===== src/rtl/mm2s_pkg.sv =====
// rtl/mm2s_pkg.sv - shared types and helpers for the MM2S stream transmitter
package mm2s_pkg;

    typedef enum logic [1:0] {
        IDLE   = 2'd0,
        STREAM = 2'd1,
        DRAIN  = 2'd2
    } tx_state_t;

    localparam int DEF_DATA_W = 64;
    localparam int MAX_KEEP_W = 128;

    function automatic int bytes_of(input int data_w);
        return data_w / 8;
    endfunction

    localparam int BYTES = bytes_of(DEF_DATA_W);

    // A zero remainder means the final beat is full.
    function automatic logic [MAX_KEEP_W-1:0] keep_mask(input logic [31:0] len_remainder);
        logic [MAX_KEEP_W-1:0] m;
        if (len_remainder == 32'd0) begin
            m = '1;
        end else begin
            m = (MAX_KEEP_W'(1) << len_remainder) - MAX_KEEP_W'(1);
        end
        return m;
    endfunction

endpackage


===== src/rtl/mm2s_stream_tx.sv =====
// rtl/mm2s_stream_tx.sv - MM2S FIFO-to-stream transmitter; MM2S_TX_STATS_EN adds stall_cnt
module mm2s_stream_tx
    import mm2s_pkg::*;
#(
    parameter int DATA_W = DEF_DATA_W,
    parameter int LEN_W  = 24
) (
    input  logic                clk,
    input  logic                rst,
    input  logic                cmd_valid,
    output logic                cmd_ready,
    input  logic [LEN_W-1:0]    cmd_len,
    input  logic                fifo_valid,
    output logic                fifo_ready,
    input  logic [DATA_W-1:0]   fifo_data,
    output logic                m_tvalid,
    input  logic                m_tready,
    output logic [DATA_W-1:0]   m_tdata,
    output logic [DATA_W/8-1:0] m_tkeep,
    output logic                m_tlast,
    output logic                busy,
    output logic                done
`ifdef MM2S_TX_STATS_EN
    ,
    output logic [31:0]         stall_cnt
`endif
);

    localparam int KEEP_W = bytes_of(DATA_W);
    localparam logic [LEN_W-1:0] BYTES_L = LEN_W'(KEEP_W);

    tx_state_t           state_q, state_d;
    logic [LEN_W-1:0]    beats_left_q, beats_left_d;
    logic [KEEP_W-1:0]   last_keep_q, last_keep_d;
    logic                m_tvalid_q, m_tvalid_d;
    logic [DATA_W-1:0]   m_tdata_q, m_tdata_d;
    logic [KEEP_W-1:0]   m_tkeep_q, m_tkeep_d;
    logic                m_tlast_q, m_tlast_d;
    logic                done_q, done_d;

    logic [LEN_W-1:0]      len_rem;
    logic [LEN_W-1:0]      len_beats;
    logic [MAX_KEEP_W-1:0] len_keep_full;
    logic                  unused_keep_hi;
    logic                  cmd_accept;
    logic                  pop;
    logic                  out_accept;
    logic                  pop_is_last;

    assign len_rem        = cmd_len % BYTES_L;
    assign len_beats      = (cmd_len / BYTES_L) + LEN_W'(len_rem != '0);
    assign len_keep_full  = keep_mask(32'(len_rem));
    assign unused_keep_hi = ^len_keep_full[MAX_KEEP_W-1:KEEP_W];

    assign cmd_accept  = cmd_valid && cmd_ready;
    assign pop         = fifo_valid && fifo_ready;
    assign out_accept  = m_tvalid_q && m_tready;
    assign pop_is_last = (beats_left_q == LEN_W'(1));

    always_ff @(posedge clk) begin
        if (rst) begin
            state_q      <= IDLE;
            beats_left_q <= '0;
            last_keep_q  <= '0;
            m_tvalid_q   <= 1'b0;
            m_tdata_q    <= '0;
            m_tkeep_q    <= '0;
            m_tlast_q    <= 1'b0;
            done_q       <= 1'b0;
        end else begin
            state_q      <= state_d;
            beats_left_q <= beats_left_d;
            last_keep_q  <= last_keep_d;
            m_tvalid_q   <= m_tvalid_d;
            m_tdata_q    <= m_tdata_d;
            m_tkeep_q    <= m_tkeep_d;
            m_tlast_q    <= m_tlast_d;
            done_q       <= done_d;
        end
    end

    always_comb begin
        state_d      = state_q;
        beats_left_d = beats_left_q;
        last_keep_d  = last_keep_q;
        m_tvalid_d   = m_tvalid_q;
        m_tdata_d    = m_tdata_q;
        m_tkeep_d    = m_tkeep_q;
        m_tlast_d    = m_tlast_q;
        done_d       = 1'b0;

        // A pop refills the output register even when the current beat leaves this cycle.
        if (pop) begin
            m_tvalid_d   = 1'b1;
            m_tdata_d    = fifo_data;
            m_tkeep_d    = pop_is_last ? last_keep_q : '1;
            m_tlast_d    = pop_is_last;
            beats_left_d = beats_left_q - LEN_W'(1);
        end else if (out_accept) begin
            m_tvalid_d = 1'b0;
        end

        case (state_q)
            IDLE: begin
                if (cmd_accept) begin
                    if (cmd_len == '0) begin
                        done_d = 1'b1;
                    end else begin
                        state_d      = STREAM;
                        beats_left_d = len_beats;
                        last_keep_d  = len_keep_full[KEEP_W-1:0];
                    end
                end
            end
            STREAM: begin
                if (pop && pop_is_last) begin
                    state_d = DRAIN;
                end
            end
            DRAIN: begin
                if (out_accept && m_tlast_q) begin
                    state_d = IDLE;
                    done_d  = 1'b1;
                end
            end
            default: state_d = IDLE;
        endcase
    end

    always_comb begin
        cmd_ready  = (state_q == IDLE);
        busy       = (state_q != IDLE);
        fifo_ready = (state_q == STREAM) && (beats_left_q != '0) && (!m_tvalid_q || m_tready);
    end

    assign m_tvalid = m_tvalid_q;
    assign m_tdata  = m_tdata_q;
    assign m_tkeep  = m_tkeep_q;
    assign m_tlast  = m_tlast_q;
    assign done     = done_q;

`ifdef MM2S_TX_STATS_EN
    logic [31:0] stall_cnt_q, stall_cnt_d;

    always_ff @(posedge clk) begin
        if (rst) begin
            stall_cnt_q <= '0;
        end else begin
            stall_cnt_q <= stall_cnt_d;
        end
    end

    always_comb begin
        stall_cnt_d = stall_cnt_q;
        if (m_tvalid_q && !m_tready && (stall_cnt_q != '1)) begin
            stall_cnt_d = stall_cnt_q + 32'd1;
        end
    end

    assign stall_cnt = stall_cnt_q;
`endif

endmodule


===== config.mk =====
export PLATFORM = asap7
export DESIGN_NAME = mm2s_stream_tx
export DESIGN_NICKNAME = d
export VERILOG_FILES = /design/src/rtl/mm2s_pkg.sv /design/src/rtl/mm2s_stream_tx.sv
export SDC_FILE = /design/constraint.sdc
export NUM_CORES = 1
export LEC_CHECK = 0
export ABC_CLOCK_PERIOD_IN_PS = 536
export BUFFER_PORTS_ARGS = -buffer_cell BUFx4_ASAP7_75t_R
export CORE_AREA = 1 1 13.7 13.9
export CORNER = TC
export DETAILED_ROUTE_END_ITERATION = 10
export DIE_AREA = 0 0 14.7 14.9
export PLACE_DENSITY = 0.72
export RECOVER_POWER = 25
export SETUP_SLACK_MARGIN = 50.0
export SYNTH_ARGS = -nofsm -noshare
export SYNTH_HDL_FRONTEND = slang
export SYNTH_SLANG_ARGS = --single-unit

===== constraint.sdc =====
# times in ps, capacitances in fF
create_clock -name clk -period 536 [get_ports clk]
set_clock_uncertainty 20 [all_clocks]
set_input_delay 80.4 -clock clk [delete_from_list [all_inputs] [get_ports clk]]
set_output_delay 80.4 -clock clk [all_outputs]
set_load 5 [all_outputs]

==> flow_summary.ini, run 1 <==
[status]
status = finished, final reports clean

[clock_network]
htreeDepth = 3
path_clk_slew_ps = 30
clockBufferDepth = 2
clk_latency_ps = 67
cts-root-buf = BUFx4
clock-sinks = 109
cts_tree = built
numCtsBuffers = 9
cts.hold.buffers_added = 0
cts_setup_buffers = 0
post_cts_resized = 0

[critical_path]
worstPathCellList = AND5x1 -> AND4x2 -> AO21x1 -> INVx1 -> BUFx4
crit_fanout = 7
critPathMaxStageDelay_ps = 78
critical_path_class = reg -> out
end_kind = primary output
worst-endpoint-required_ps = 436
slowest_stage = DFFHQNx1
cp.arrival_ps = 310
start_kind = register

[place]
dp_hpwl_mm = 1.346
gp_congestion = 0.5486
port-buffer-count = 170

[sta]
finalCriticalPeriod_ps = 410.8
fmaxAchievable_mhz = 2434
slew_viol_final = 0
timing_hold_violations_final = 0
setup-violations-final = 0
worstMarginPinSlew_ps = 283.6
relSlewSlack_pct = 11.38
fin_setup_tns_ps = 0
rsz0062_at_grt = false
timing.final.crit_share_pct = 76.65

[grt]
grt_pass1_vias = 5534
grt_max_degree = 52
grt-ovfl-total = 0
grtUsageTotal_pct = 9.735
grt_first_pass_wirelength_mm = 2.755

[cells_and_area]
antenna_cells = 0
syn2layout_area_growth_pct = 24.31
drive_above_1_share_pct = 54.65
fin_util_pct = 60.82
final_nets = 842

[synthesis]
yosysTopAreaCell = DFFHQNx1
synth_fp_nets = 690
synth_async_sr_flop_share_pct = 0
seq_area_frac_synth_pct = 40.51
synth_top_cell_area_share_pct = 40.51
syn_area_um2 = 78.46
syn_avg_cell_area_um2 = 0.1314
syn_inst = 597
synth_area_leaders = DFFHQNx1 41%, OA211x2 11%, OR2x2 7.5%, INVx1 5.9%, XNOR2x2 3.5%
ys_ff_latch = 109
yosys_warnings = 1
synth_cell_types = 39
synthFlopType = DFFHQNx1

[route]
ant_nets = 0
via_per_inst = 6.900
remaining_drc_errors = 0
firstDrtPassIters = 4
drtIter0Drc = 84
wl_per_cell_um = 2.084
wl_mm = 1.763
vias = 5837
route.m4.wl_um = 189
wl_m3_um = 832
m2Wirelength_um = 656

[floorplanning]
die_area_um2 = 219.0
die_x_um = 14.70
rows = 47
dieHeight_um = 14.90
core_area_um2 = 160.4
io_pins = 171
start_util_pct = 48.93

[power]
power_density_nw_per_um2 = 5527
ir_drop_v = 0.001522
p_leak_nw = 95.89

[run]
drv_cap = 0

[worst_hold_path]
hp-class = in -> reg
-- worst max-delay path, delay by kind of cell (launching register included) --
family                 cells  cell delay (ps)
AOI/OAI and AO/OA          1               21
buffers and inverters      2               38
DFF                        1               78
and+or+nand+nor            2              103
-- per-stage QoR --
stage | hold slack (ps) | total power [W] | area (um^2) | setup slack [ps] | std cells
6_report | 24.68 | 0.0005391 | 97.53 | 125.2 | 846
3_3_place_gp | 32.07 | 0.0004312 | 96.16 | 124.7 | 832
3_5_place_dp | 32.64 | 0.0004327 | 96.16 | 121.5 | 832
4_1_cts | 23.37 | 0.0005423 | 97.57 | 124.5 | 846
2_1_floorplan | 29.83 | 0.0003847 | 78.46 | 197.6 | 597
5_1_grt | 20.71 | 0.0005551 | 97.53 | 114.6 | 846
-- cell usage after synthesis (3+ instances only) --
master,n
BUFx2,22
AND5x1,6
NAND2x1,13
NOR2x1,3
AO32x1,7
OA211x2,71
AOI21x1,13
XNOR2x1,3
OAI21x1,3
OR4x1,7
OR3x1,4
AO221x1,8
INVx1,105
BUFx3,5
AND4x2,9
AOI211x1,3
XNOR2x2,17
BUFx4f,5
DFFHQNx1,109
XOR2x2,13
AND2x2,16
AO21x1,15
AND5x2,3
AND4x1,14
AND3x1,23
OR2x2,67
OA21x2,16
XOR2x1,3
-- logic make-up (layout without fill, tap and decap cells) --
group,count (synthesis),after routing,share of synthesized area [%]
AND/OR/NAND/NOR,172,172,21.45
flip-flops,109,109,40.51
AO/OA/AOI/OAI,141,141,21.00
XOR/XNOR,36,36,7.471
buffers and inverters,139,294,9.571
-- layer usage --
| metal | part of all wire [%] | vias up | track usage, % |
|---|---|---|---|
| M1 | - | 2322 | - |
| M2 | 37 | 3066 | 22.24 |
| M3 | 47 | 353 | 18.74 |
| M4 | 11 | 96 | 2.867 |
| M5 | 4.8 | 0 | 3.795 |
| M6 | 0 | 0 | 0 |
| M7 | 0 | - | 0 |
-- final cells by class --
class                      instances  area, um^2
fill                             839       62.83
multi-input combinational        349       39.18
sequential                       109       31.78
timing repair buffer             175       17.82
inverter                         105       4.593
tap                               94       2.741
clock buffer                      13       1.341
clock inverter                     1     0.07290
-- state kept, by name (all words and copies together), names as in the netlist --
register,flops
last_keep_q,8
m_tkeep,8
m_tdata,64
state_q,2
m_tlast,1
done,1
m_tvalid,1
beats_left_q,24
-- cell usage in the layout (no fill, tap or decap), drive strengths merged, types with 13 or more instances in the layout --
cell and instances:
OR2 67, XOR2 16, AND2 16, DFFHQN 109, OA211 71, NAND2 14, OA21 16, AOI21 13
INV 106, AND3 24, XNOR2 20, BUF 188, AND4 23, AO21 15
-- report_power, final --
| group | internal (W) | total, W | switching (W) |
|---|---|---|---|
| Combinational | 0.0000756 | 0.000149 | 0.0000729 |
| Sequential | 0.000264 | 0.000274 | 0.00000990 |
| Clock | 0.0000433 | 0.000117 | 0.0000734 |
-- worst paths after layout --
path	cells after the start	startpoint	endpoint	slack [ps]
setup / recovery	5	beats_left_q[15]$_SDFF_PP0_	fifo_ready	125
hold / removal	2	cmd_len[23]	beats_left_q[21]$_SDFF_PP0_	25
setup reg to reg	6	beats_left_q[15]$_SDFF_PP0_	beats_left_q[19]$_SDFF_PP0_	131
hold reg to reg	1	last_keep_q[0]$_SDFFE_PP0P_	last_keep_q[0]$_SDFFE_PP0P_	32
No activity file was read; power rests on OpenSTA's default activity.
==> inputs of run 2 (changes only) <==
ABC_CLOCK_PERIOD_IN_PS = 340   (was 536)
CORE_AREA = 1 1 13.9 14.1   (was 1 1 13.7 13.9)
DIE_AREA = 0 0 14.9 15.1   (was 0 0 14.7 14.9)
PLACE_DENSITY = 0.73   (was 0.72)
clock period = 340 ps   (was 536 ps; I/O delays follow)
==> flow_summary.ini, run 2 (synthesis gave the netlist of run 1 again) <==
[place]
dp_hpwl_mm = 1.358
gp_congestion = 0.5906
place_inst = 855
port-buffer-count = 170

[sta]
worstMarginPinSlew_ps = 95.02
slew_viol_final = 0
finalWorstSetupSlack_ps = -4.273
relSlewSlack_pct = 70.31
fin_setup_tns_ps = -4.273
timing.final.crit_share_pct = 101.3
rsz0062_at_grt = true
finalCriticalPeriod_ps = 344.3
fmaxAchievable_mhz = 2905
timing_hold_violations_final = 0
setup-violations-final = 1

[critical_path]
end_kind = primary output
start_kind = register
cp.arrival_ps = 273
worst-endpoint-required_ps = 269
crit_fanout = 4
critical_path_class = reg -> out

[floorplanning]
core_area_um2 = 166.6
io_pins = 171
die_area_um2 = 225.0
start_util_pct = 47.10
die_x_um = 14.90
rows = 48
dieHeight_um = 15.10

[route]
route.m4.wl_um = 170
firstDrtPassIters = 4
wl_per_cell_um = 2.035
m2Wirelength_um = 739
remaining_drc_errors = 0
drtIter0Drc = 106
vias = 6208
via_per_inst = 6.763
ant_nets = 0
wl_m3_um = 878
wl_mm = 1.868

[status]
failed_checks = negative setup slack
status = finished, violations left

[clock_network]
path_clk_slew_ps = 32
cts-root-buf = BUFx4
clk_latency_ps = 69
clockBufferDepth = 2
numCtsBuffers = 9
clock-sinks = 109
cts_tree = built
htreeDepth = 3

[cells_and_area]
num-fill-cells = 849
drive_above_1_share_pct = 59.61
antenna_cells = 0
final_nets = 910
syn2layout_area_growth_pct = 36.02
layout_commonest_cell = BUFx4
largest_register_ffs = 64
layout_common_cells = 176 x BUFx4, 108 x DFFHQNx1, 101 x INVx1, 71 x OA211x2, 67 x OR2x2
fin_cells = 918

[worst_hold_path]
hp-class = in -> reg

[grt]
grt_pass1_vias = 5764
grtUsageTotal_pct = 10.03
grt-ovfl-total = 0
grt_max_degree = 87
grt_first_pass_wirelength_mm = 2.910

[power]
ir_drop_v = 0.002608
power_density_nw_per_um2 = 8525
p_total_w = 0.0009098
p_leak_nw = 112.5

[run]
drv_cap = 0
-- run 2: cell count changes in the layout (fill, tap and decap cells not counted), moves of 3 or more --
cell	change
BUFx3	+37
BUFx6f	+20
BUFx2	+5
INVx1	-4
INVx2	+4
BUFx12f	+3
-- run 2: layout make-up --
class | instances | area (um^2) | share of cell area [%]
clock inverter | 6 | 1.064 | 0.9974
sequential | 109 | 31.80 | 29.80
tap | 96 | 2.799 | 2.623
multi-input combinational | 350 | 39.85 | 37.34
timing repair buffer | 242 | 25.43 | 23.83
inverter | 105 | 4.651 | 4.359
clock buffer | 10 | 1.123 | 1.052
-- run 2: through the flow --
| step | worst slack, ps | hold slack (ps) | utilization [%] | cell area [um^2] |
|---|---|---|---|---|
| finish | -4.273 | 9.143 | 64.07 | 106.7 |
| global route | -14.18 | 4.988 | 64.07 | 106.7 |
| CTS | -8.638 | 0.8300 | 62.73 | 104.5 |
| detailed placement | 7.837 | 31.99 | 58.99 | 98.25 |
| global placement | 10.56 | 31.02 | 58.99 | 98.25 |
| floorplan | 16.14 | 29.34 | - | 78.99 |
-- run 2: path summary, 6_finish.rpt --
kind | from | endpoint | slack (ps) | depth (start not counted)
setup / recovery | beats_left_q[19]$_SDFF_PP0_ | fifo_ready | -4 | 5
hold / removal | cmd_len[23] | beats_left_q[21]$_SDFF_PP0_ | 9 | 3
setup reg to reg | beats_left_q[12]$_SDFF_PP0_ | beats_left_q[2]$_SDFF_PP0_ | 2 | 9
hold reg to reg | last_keep_q[3]$_SDFFE_PP0P_ | last_keep_q[3]$_SDFFE_PP0P_ | 31 | 1
-- run 2: power breakdown --
group,switching [W],internal (W),total [W]
registers,0.0000123,0.000416,0.000428
clock network,0.000139,0.0000727,0.000212
logic,0.000127,0.000143,0.000270
-- run 2: routing by layer --
| layer | vias to the layer above | share of wire (%) | global-route usage [%] |
|---|---|---|---|
| M7 | - | 0 | 0 |
| M6 | 0 | 0 | 0 |
| M5 | 0 | 4.2 | 3.343 |
| M4 | 89 | 9.1 | 2.911 |
| M3 | 395 | 47 | 19.25 |
| M2 | 3263 | 40 | 23.46 |
| M1 | 2461 | - | - |
-- run 2: worst max-delay path: stages, from the launching register on --
cell,delay [ps]
DFFHQNx1,64
AND5x2,48
AND4x2,39
AO21x1,20
INVx1,10
BUFx6f,20
-- run 2: repair_timing --
action	4_1_cts	5_1_grt
pin swaps	18	18
cloned	6	1
resized for setup	38	11
hold buffers	4	1
endpoints found under the hold margin	9	1
setup endpoints to repair	98	104
setup buffers	17	18
==> inputs of run 3 (changes only) <==
ABC_AREA = 1   (was default)
CORE_AREA = 1 1 14.4 14.6   (was 1 1 13.9 14.1)
DIE_AREA = 0 0 15.4 15.6   (was 0 0 14.9 15.1)
MAX_ROUTING_LAYER = M5   (was default)
==> flow_summary.ini, run 3 <==
[power]
p_leak_nw = 128.3
ir_drop_v = 0.002791
power_density_nw_per_um2 = 8471

[route]
firstDrtPassIters = 3
remaining_drc_errors = 0
wl_mm = 2.135
wl_per_cell_um = 1.944
vias = 7093
via_per_inst = 6.460
drtIter0Drc = 143
ant_nets = 0

[synthesis]
synth.most_common_cell = OA21x2
synth_cell_types = 30
yosys_warnings = 1
yosys-top-cells-count = 138 x OA21x2, 121 x INVx1, 109 x DFFHQNx1
yosysTopAreaCell = DFFHQNx1
synth_area_leaders = DFFHQNx1 37%, OA21x2 16%, INVx1 6.1%, AOI21x1 5.4%, NOR2x1 5.4%
synth_top_cell_area_share_pct = 36.90
syn_inst = 706
synthFlopType = DFFHQNx1
seq_area_frac_synth_pct = 36.90
syn_avg_cell_area_um2 = 0.1220
syn_area_um2 = 86.14
ys_ff_latch = 109
synth_async_sr_flop_share_pct = 0
synth_fp_nets = 799

[clock_network]
cts_tree = built
cts-root-buf = BUFx4
numCtsBuffers = 9
htreeDepth = 3
clock-sinks = 109
clk_latency_ps = 68
clockBufferDepth = 2
path_clk_slew_ps = 33

[sta]
slew_viol_final = 0
finalCriticalPeriod_ps = 339.1
relSlewSlack_pct = 67.26
rsz0062_at_grt = true
fin_setup_tns_ps = 0
timing_hold_violations_final = 0
setup-violations-final = 0
fmaxAchievable_mhz = 2949
timing.final.crit_share_pct = 99.73
worstMarginPinSlew_ps = 104.8

[cells_and_area]
finalInstanceArea_um2 = 122.9
layout_common_cells = 177 x BUFx4, 138 x OA21x2, 118 x INVx1, 108 x DFFHQNx1, 56 x BUFx2
antenna_cells = 0
layout_commonest_cell = BUFx4
num-fill-cells = 817
syn2layout_area_growth_pct = 42.67
area.sequential_um2 = 31.80
final_nets = 1086
drive_above_1_share_pct = 52.81
multi_input_area_um2 = 46.41
largest_register_ffs = 64

[run]
drv_cap = 0

[floorplanning]
io_pins = 171
die_x_um = 15.40
start_util_pct = 47.84
die_area_um2 = 240.2
rows = 50
dieHeight_um = 15.60
core_area_um2 = 180.1

[place]
dp_hpwl_mm = 1.466
gp_congestion = 0.6224
port-buffer-count = 170
placed_cell_area_um2 = 106.8

[status]
status = finished, final reports clean

[critical_path]
start_kind = register
cp.arrival_ps = 268
crit_fanout = 3
critPathMaxStageDelay_ps = 63
worst-endpoint-required_ps = 269
slowest_stage = DFFHQNx1
end_kind = primary output
critical_path_class = reg -> out
worstPathCellList = NAND2x1 -> NOR2x1 -> NAND2x2 -> NOR2x2 -> AOI21x1 -> BUFx3 -> BUFx6f

[grt]
grt_max_degree = 44
grt_first_pass_wirelength_mm = 3.188
grtUsageTotal_pct = 13.08
grt-ovfl-total = 0
grt_pass1_vias = 6508

[worst_hold_path]
hp-class = in -> reg
## run 3: logic make-up after synthesis
| group | share of synthesized area (%) |
|---|---|
| flip-flops | 36.90 |
| AO/OA/AOI/OAI | 28.91 |
| AND/OR/NAND/NOR | 21.11 |
| XOR/XNOR | 3.351 |
| buffers and inverters | 9.733 |
## run 3: metal layers
layer | wire length, um | track usage, % | up-vias | share of wire [%]
M7 | 0 | - | - | 0
M6 | 0 | - | 0 | 0
M5 | 67 | 2.510 | 0 | 3.1
M4 | 190 | 2.351 | 72 | 8.9
M3 | 1032 | 19.49 | 421 | 48
M2 | 844 | 24.60 | 3756 | 40
M1 | - | - | 2844 | -
## run 3: report_power, final
part	internal (W)	switching (W)	total (W)
Combinational	0.000176	0.000164	0.000340
Clock	0.000141	0.000133	0.000275
Sequential	0.000414	0.0000120	0.000426
## run 3: cell type report
type | count | area share [%]
Timing Repair inverter | 1 | 0.09491
Timing Repair Buffer | 311 | 27.14
Multi-Input combinational cell | 438 | 37.76
Inverter | 123 | 4.520
Sequential cell | 109 | 25.87
Clock inverter | 2 | 0.3440
Tap cell | 100 | 2.373
Clock buffer | 14 | 1.886
## run 3: worst paths after layout
| kind | start | endpoint | slack [ps] | cells after the start |
|---|---|---|---|---|
| max | beats_left_q[5]$_SDFF_PP0_ | fifo_ready | 0.9 | 7 |
| min | cmd_len[0] | last_keep_q[7]$_SDFFE_PP0P_ | 3 | 4 |
| max reg2reg | beats_left_q[5]$_SDFF_PP0_ | m_tdata[6]$_SDFFE_PP0P_ | 2 | 13 |
| min reg2reg | last_keep_q[3]$_SDFFE_PP0P_ | last_keep_q[3]$_SDFFE_PP0P_ | 31 | 1 |
## run 3: through the flow
stage	hold slack, ps	instances	util, %	total power, W	setup WS, ps
2_1_floorplan	29.93	706	-	0.0006381	-4.275
3_5_place_dp	32.04	971	59.30	0.0007259	7.693
3_3_place_gp	31.92	971	59.30	0.0007230	15.97
4_1_cts	0.7566	1028	64.33	0.001015	1.008
5_1_grt	-1.283	1098	68.25	0.001069	-8.790
6_report	2.547	1098	68.25	0.001041	0.9014
## run 3: repair_timing
action / in CTS / in global routing
setup buffers: 29 / 14
pin swaps: 25 / 74
gates resized for setup: 49 / 33
setup endpoints to repair: 101 / 101
hold endpoints to repair: 4 / 52
gates cloned: 9 / 4
hold buffers: 3 / 52
## run 3: worst max-delay path: cells and delay by family, from the launching register on
kind            cells  cell delay (ps)
simple gates        4               75
flops               1               63
buf+inv             2               44
compound gates      1               16
